[src/rtl/instr_fetch_mem.sv]
// RAM-backed instruction store for the fetch stage: program load port plus a
// req/ready fetch handshake with RD_LAT wait cycles. Define IMEM_BOUNDS_CHECK_EN for fault checking.
module instr_fetch_mem #(
    parameter int DATA_W = 32,
    parameter int ADDR_W = 32,
    parameter int DEPTH  = 64,
    parameter int RD_LAT = 2
) (
    input  logic              clk,
    input  logic              reset,
    input  logic              req,
    input  logic [ADDR_W-1:0] address,
    output logic              ready,
    output logic [DATA_W-1:0] instr,
    output logic              instr_valid,
    output logic              fault,
    input  logic              ld_en,
    input  logic [ADDR_W-1:0] ld_addr,
    input  logic [DATA_W-1:0] ld_data
);

    localparam int IDX_W = $clog2(DEPTH);
    localparam int CNT_W = $clog2(RD_LAT + 1);

    typedef enum logic {S_IDLE, S_WAIT} state_t;

    state_t             state, state_n;
    logic [CNT_W-1:0]   cnt;
    logic [ADDR_W-1:0]  addr_q;
    logic               accept;
    logic               done;
    logic [IDX_W-1:0]   fetch_idx;
    logic [IDX_W-1:0]   ld_idx;
    logic               fetch_bad;
    logic               ld_bad;
    logic [DATA_W-1:0]  mem [DEPTH];

    assign fetch_idx = addr_q[IDX_W+1:2];
    assign ld_idx    = ld_addr[IDX_W+1:2];

`ifdef IMEM_BOUNDS_CHECK_EN
    assign fetch_bad = (addr_q[1:0] != 2'b00) || (|addr_q[ADDR_W-1:IDX_W+2]);
    assign ld_bad    = (ld_addr[1:0] != 2'b00) || (|ld_addr[ADDR_W-1:IDX_W+2]);
`else
    // Byte offset and upper bits are don't-care: indices wrap modulo DEPTH.
    logic unused_addr_bits;
    assign unused_addr_bits = ^{addr_q[1:0], addr_q[ADDR_W-1:IDX_W+2],
                                ld_addr[1:0], ld_addr[ADDR_W-1:IDX_W+2]};
    assign fetch_bad = 1'b0;
    assign ld_bad    = 1'b0;
`endif

    // Control FSM: state register
    always_ff @(posedge clk or posedge reset) begin
        if (reset) begin
            state <= S_IDLE;
        end else begin
            state <= state_n;
        end
    end

    always_comb begin
        state_n = state;
        accept  = 1'b0;
        done    = 1'b0;
        case (state)
            S_IDLE: begin
                if (req) begin
                    accept  = 1'b1;
                    state_n = S_WAIT;
                end
            end
            S_WAIT: begin
                if (cnt == '0) begin
                    done    = 1'b1;
                    state_n = S_IDLE;
                end
            end
            default: state_n = S_IDLE;
        endcase
    end

    assign ready = (state == S_IDLE);

    // Wait counter and registered fetch outputs
    always_ff @(posedge clk or posedge reset) begin
        if (reset) begin
            cnt         <= '0;
            instr       <= '0;
            instr_valid <= 1'b0;
            fault       <= 1'b0;
        end else begin
            instr_valid <= done;
            fault       <= done && fetch_bad;
            if (accept) begin
                cnt <= CNT_W'(RD_LAT - 1);
            end else if (state == S_WAIT && cnt != '0) begin
                cnt <= cnt - CNT_W'(1);
            end
            // Non-blocking read returns pre-edge contents on a same-edge load.
            if (done) begin
                instr <= fetch_bad ? '0 : mem[fetch_idx];
            end
        end
    end

    always_ff @(posedge clk) begin
        if (accept) begin
            addr_q <= address;
        end
    end

    always_ff @(posedge clk) begin
        if (ld_en && !ld_bad) begin
            mem[ld_idx] <= ld_data;
        end
    end

endmodule

[config.mk]
export PLATFORM = ihp-sg13g2
export DESIGN_NAME = instr_fetch_mem
export DESIGN_NICKNAME = d
export VERILOG_FILES = /design/src/rtl/instr_fetch_mem.sv
export SDC_FILE = /design/constraint.sdc
export NUM_CORES = 2
export LEC_CHECK = 0
export BUFFER_PORTS_ARGS = -buffer_cell sg13g2_buf_2
export CAP_MARGIN = 20
export CORE_ASPECT_RATIO = 0.8
export CORE_UTILIZATION = 30
export CTS_CLUSTER_DIAMETER = 60
export CTS_CLUSTER_SIZE = 7
export DETAILED_ROUTE_END_ITERATION = 10
export PLACE_DENSITY_LB_ADDON = 0.08
export SYNTH_ARGS = -nofsm -noshare
export SYNTH_HDL_FRONTEND = slang
export SYNTH_SLANG_ARGS = --single-unit
[constraint.sdc]
create_clock -name clk -period 3.65 [get_ports clk]
set_input_delay 0.1825 -clock clk [delete_from_list [all_inputs] [get_ports clk]]
set_output_delay 0.1825 -clock clk [all_outputs]
set_load 0.02 [all_outputs]
* Word-level counts from Yosys, hierarchy flattened
Memory sizes are Yosys's and may differ from the RTL's. A register that Yosys moved wholly into a read port is not among the register bits. Index checks and enable logic that the tools add are counted.
Word-level totals: memory bits (writable) 2048, word-level logic and storage cells 21, register bits after elaboration 12, output and inout bits 35, memories kept 1
Operators by class: mux-type cells 10, reduce and logical (&&, ||, !) cells 4, bitwise operators 1, add/sub/neg operators 1
Memory list:
- mem | words 64, width 32, read ports 1, clocked after Yosys merged registers in 1, wr ports 1, line 36 | logic [DATA_W-1:0] mem [DEPTH];
Operators by type and width (count):
- 2-to-1 mux 1 bit | 7
- 2-to-1 mux 2 bit | 2
- nonzero test 2 bit | 2
- logical NOT 2 bit | 1
- case mux 1 bit (2 select lines) | 1
- subtractor 2 x 1 -> 2 bit (second input constant) | 1
- logical AND 1 bit | 1
- NOT 1 bit | 1

* Depth between registers and ports, before layout
word-level depth 4, depth in mapped cells 11, mapped depth without buffers 7

* Worst setup path after synthesis
No wires, ideal clock.
path kind flip-flop to flip-flop, from reg addr_q[4], to reg instr[27], read port of mem, arrival 1152 ps, slack 2374 ps, data required time 3527 ps, setup time 123 ps, stages on the path, launching flop included 9, period minus slack after synthesis 1276 ps, path through dfrbpq_1 > buf_16 > buf_16 > buf_16 > buf_16 > mux4_1 > mux4_1 > a221oi_1 > nor3_1
RTL lines:
- from (decl) | line 29 | logic [ADDR_W-1:0] addr_q;
- from (signal assigned) | line 109 | addr_q <= address;
- to (decl) | line 14 | output logic [DATA_W-1:0] instr,

* Final worst setup path
from in ld_en, to mem mem[59][13]
Between the ends: longest elaborated chain between the ends 2
Ends and longest elaborated chain:
- from (decl) | line 17 | input logic ld_en,
- 2-to-1 mux 1 bit | line 114 | if (ld_en && !ld_bad) begin
- 2-to-1 mux 1 bit (implied by the code) | line 115 | mem[ld_idx] <= ld_data;
- to (decl) | line 36
No other way between the ends.

==> run metrics <==
cell count after synthesis=6247; clock tree root driver cell=sg13g2_buf_16; num tapcells=0; arrival time at the worst endpoint=around 3.3 ns; post-CTS sizing=0; height of the die=729.8 um; Starting Density=0.3016; antenna violations before repair=41; deepest clock path buffer count=4; clock transition at the registers of the reported paths=about 0.020 ns; Fmax achieved=~0.34 GHz; classification of the worst-slack hold path=primary input to flop; count leader, synth=sg13g2_mux2_1; core area=600300 um2; endpoint required time on the critical path=3.99 ns; violated checks=max-fanout violations; Filler cells=36260; count of max-cap constraint violations=0; post-synthesis simple-gate area fraction=0.02315; via count of the first global-routing pass=roughly 63000; run status=finished with violations; clock tree from TritonCTS=done; worst hold stages=4; r2r worst-path depth=7; Largest stage delay, worst path=1.38 ns; most area-hungry cell type in the Yosys netlist=sg13g2_dfrbpq_1; Inserted Clock Buffers=412; cell occurring most often along the worst timing path=sg13g2_buf_2; endpoint type of the worst setup path=flop; final slew viol count=0; global-route wire length before repair=662500 um; post-synthesis xor/xnor area fraction=0; Worst Slack Setup Final=0.7314 ns; number of nets with antenna violations after detailed routing=0; slew at the pin with the worst max-slew slack=1.789 ns; total of flip-flops plus latches after synthesis=around 2100; summed instance area of the synthesized netlist=181000 um2; DP Area=191900 um2; dominant combinational cell family by area after synthesis=multiplexers; total via count after detailed routing=56540; number of max-fanout violations in the final report=2; footprint of the multi-input gates=about 65000 um2; Final HPWL DP=375900 um; final setup violation count=0; DRC violation total after the first TritonRoute iteration=roughly 2300; 1st-pass router iterations=5; category of the most critical setup path=primary input to flop; CP Max Fanout=8; syn avg cell area=28.98 um2; post-route minimum period=2.919 ns; Post-synth top cells=sg13g2_mux2_1, sg13g2_dfrbpq_1, sg13g2_mux4_1; Pwr Density=375.2 nW/um2; leftover overflow at the end of global routing=0; Layout Cells excl Fill=9275; Compound-Gate Fraction of Synth Area=0.01267; core occupancy in the finished layout=0.3578; Seq/Total Area, Yosys=0.5656; Rel. slew slack=0.2864; post-place setup slack=0.4565 ns; final worst clock skew=0.01999 ns; wire length reported by the detailed router=498600 um; setup repair after global routing missed its margin=no; slack of the worst reg-to-reg path=0.99 ns; dominant cells by area after synthesis=sg13g2_dfrbpq_1, sg13g2_mux2_1, sg13g2_mux4_1; sink count of the clock tree=2090; WHS=0.3035 ns; total number of nets in the final design=9177; share of post-route cells with drive strength above 1=0.09778; Layout Cell Area excl Fill=214800 um2; PortBufs=81; maximum vdd drop=5.992 mV; power after layout=80.60 mW; FF+latch area=102400 um2; number of synthesis warnings=1; later-pin clock latency in the skew report=0.47 ns; post-route DRC violation count=0; final worst path period share=0.7996; fraction of synthesized cell area taken by the top area cell type=0.5656; most frequently used flop master after synthesis=sg13g2_dfrbpq_1; placer's final routability congestion estimate=about 0.46; ports placed on the boundary=135; mux contribution to synthesized area=0.3255; static leakage=25620 nW; number of different library cells in the post-synthesis netlist=38; Worst setup SP type=primary input; global routing usage summed across all routing layers=0.09459; average wire per standard cell=53.76 um; launch point of the worst hold path=ld_addr[4]; placed cells=8619; number of H-tree branching levels=6; area of the die=between 600000 and 700000 um2; post-synthesis to final-layout area growth=18.65%; total count of hold-check failures in the final report=0; cell breakdown of the critical path=dlygate4sd3_1 > buf_2 > nand2_1 > nand2b_1 > nor2_1 > buf_2 > mux2_1; Std-Cell Rows=183; sum of negative setup slack=0 ns; vias per cell=about 6.1; maximum number of pins on one net before global-route repair=9; overall die width=around 900 um; worst flop-to-flop path endpoint=instr[18]$_DFFE_PP0P_; Max stage delay cell, worst path=sg13g2_nor2_1; Reg2Reg Launch Point=addr_q[3]$_DFFE_PP_; Hold Path End=mem[10][16]$_DFFE_PP_
cell families (layout without fill, tap and decap cells):
kind of cell / Yosys count / after routing
buffers and inverters: 769 / 1735
AO/OA/AOI/OAI: 230 / 230
multiplexers: 2672 / 2672
flip-flops: 2090 / 2090
AND/OR/NAND/NOR: 484 / 484
other: 2 / 2064
cell type report:
cell class | instances | share of cell area
clock buffer | 482 | 0.09955
sequential | 2090 | 0.4767
antenna | 9 | 0.0002281
multi-input combinational | 3386 | 0.3045
clock inverter | 121 | 0.003700
inverter | 16 | 0.0004984
timing repair buffer | 1116 | 0.04544
tie | 2055 | 0.06943
sequential cells by signal (all words and copies together) (netlist names):
name / cells
instr_valid: 1
mem: 2048
state: 1
addr_q: 6
instr: 32
cnt: 2
routing by layer:
metal   vias to the layer above  global-route usage  routed length [um]  part of all wire
Metal1                    28970                   -                   -                 -
Metal4                       53           0.0005937                4551            0.0091
Metal2                    27000              0.1989              237000              0.48
Metal3                      517              0.1790              256300              0.51
Metal5                        -           0.0002488                 704            0.0014
placed cells by master (no fill, tap or decap), types with 24 or more instances in the layout:
cell type | synthesis | final
sg13g2_tiehi | 1 | 2054
sg13g2_a21oi_1 | 45 | 45
sg13g2_buf_1 | 260 | 740
sg13g2_inv_2 | 1 | 55
sg13g2_a221oi_1 | 24 | 24
sg13g2_nand3_1 | 27 | 27
sg13g2_nand2b_1 | 59 | 59
sg13g2_buf_2 | 35 | 251
sg13g2_nor2_1 | 159 | 159
sg13g2_mux4_1 | 523 | 523
sg13g2_buf_8 | 270 | 46
sg13g2_dlygate4sd3_1 | 0 | 44
sg13g2_mux2_1 | 2149 | 2149
sg13g2_nand2_1 | 76 | 76
sg13g2_buf_4 | 129 | 57
sg13g2_nor3_1 | 46 | 46
sg13g2_a22oi_1 | 39 | 39
sg13g2_dfrbpq_1 | 2090 | 2090
sg13g2_inv_1 | 13 | 73
sg13g2_buf_16 | 59 | 460
sg13g2_o21ai_1 | 120 | 120
power breakdown:
group	switching [mW]	internal, mW
Combinational	7.75	8.73
Clock	8.71	18.9
Sequential	1.28	35.3
worst max path at each step:
stage | startpoint | to | cells past startpoint
3_3_place_gp | ld_addr[2] | mem[63][21]$_DFFE_PP_ | 5
5_1_grt | ld_en | mem[63][2]$_DFFE_PP_ | 6
4_1_cts | ld_en | mem[63][3]$_DFFE_PP_ | 6
2_1_floorplan | addr_q[4]$_DFFE_PP_ | instr[27]$_DFFE_PP0P_ | 8
6_report | ld_en | mem[59][13]$_DFFE_PP_ | 7
3_5_place_dp | ld_addr[2] | mem[63][10]$_DFFE_PP_ | 5
worst max-delay path: cells and delay by family:
family / cells / cell delay, ns
simple gates: 3 / 1.75
buf+inv: 3 / 1.08
mux: 1 / 0.22
what timing repair did:
item                      CTS  global route
hold buffers               44             0
setup buffers               0             0
hold endpoints to repair  385             0
Note: power is estimated with default switching activity, not from simulation.
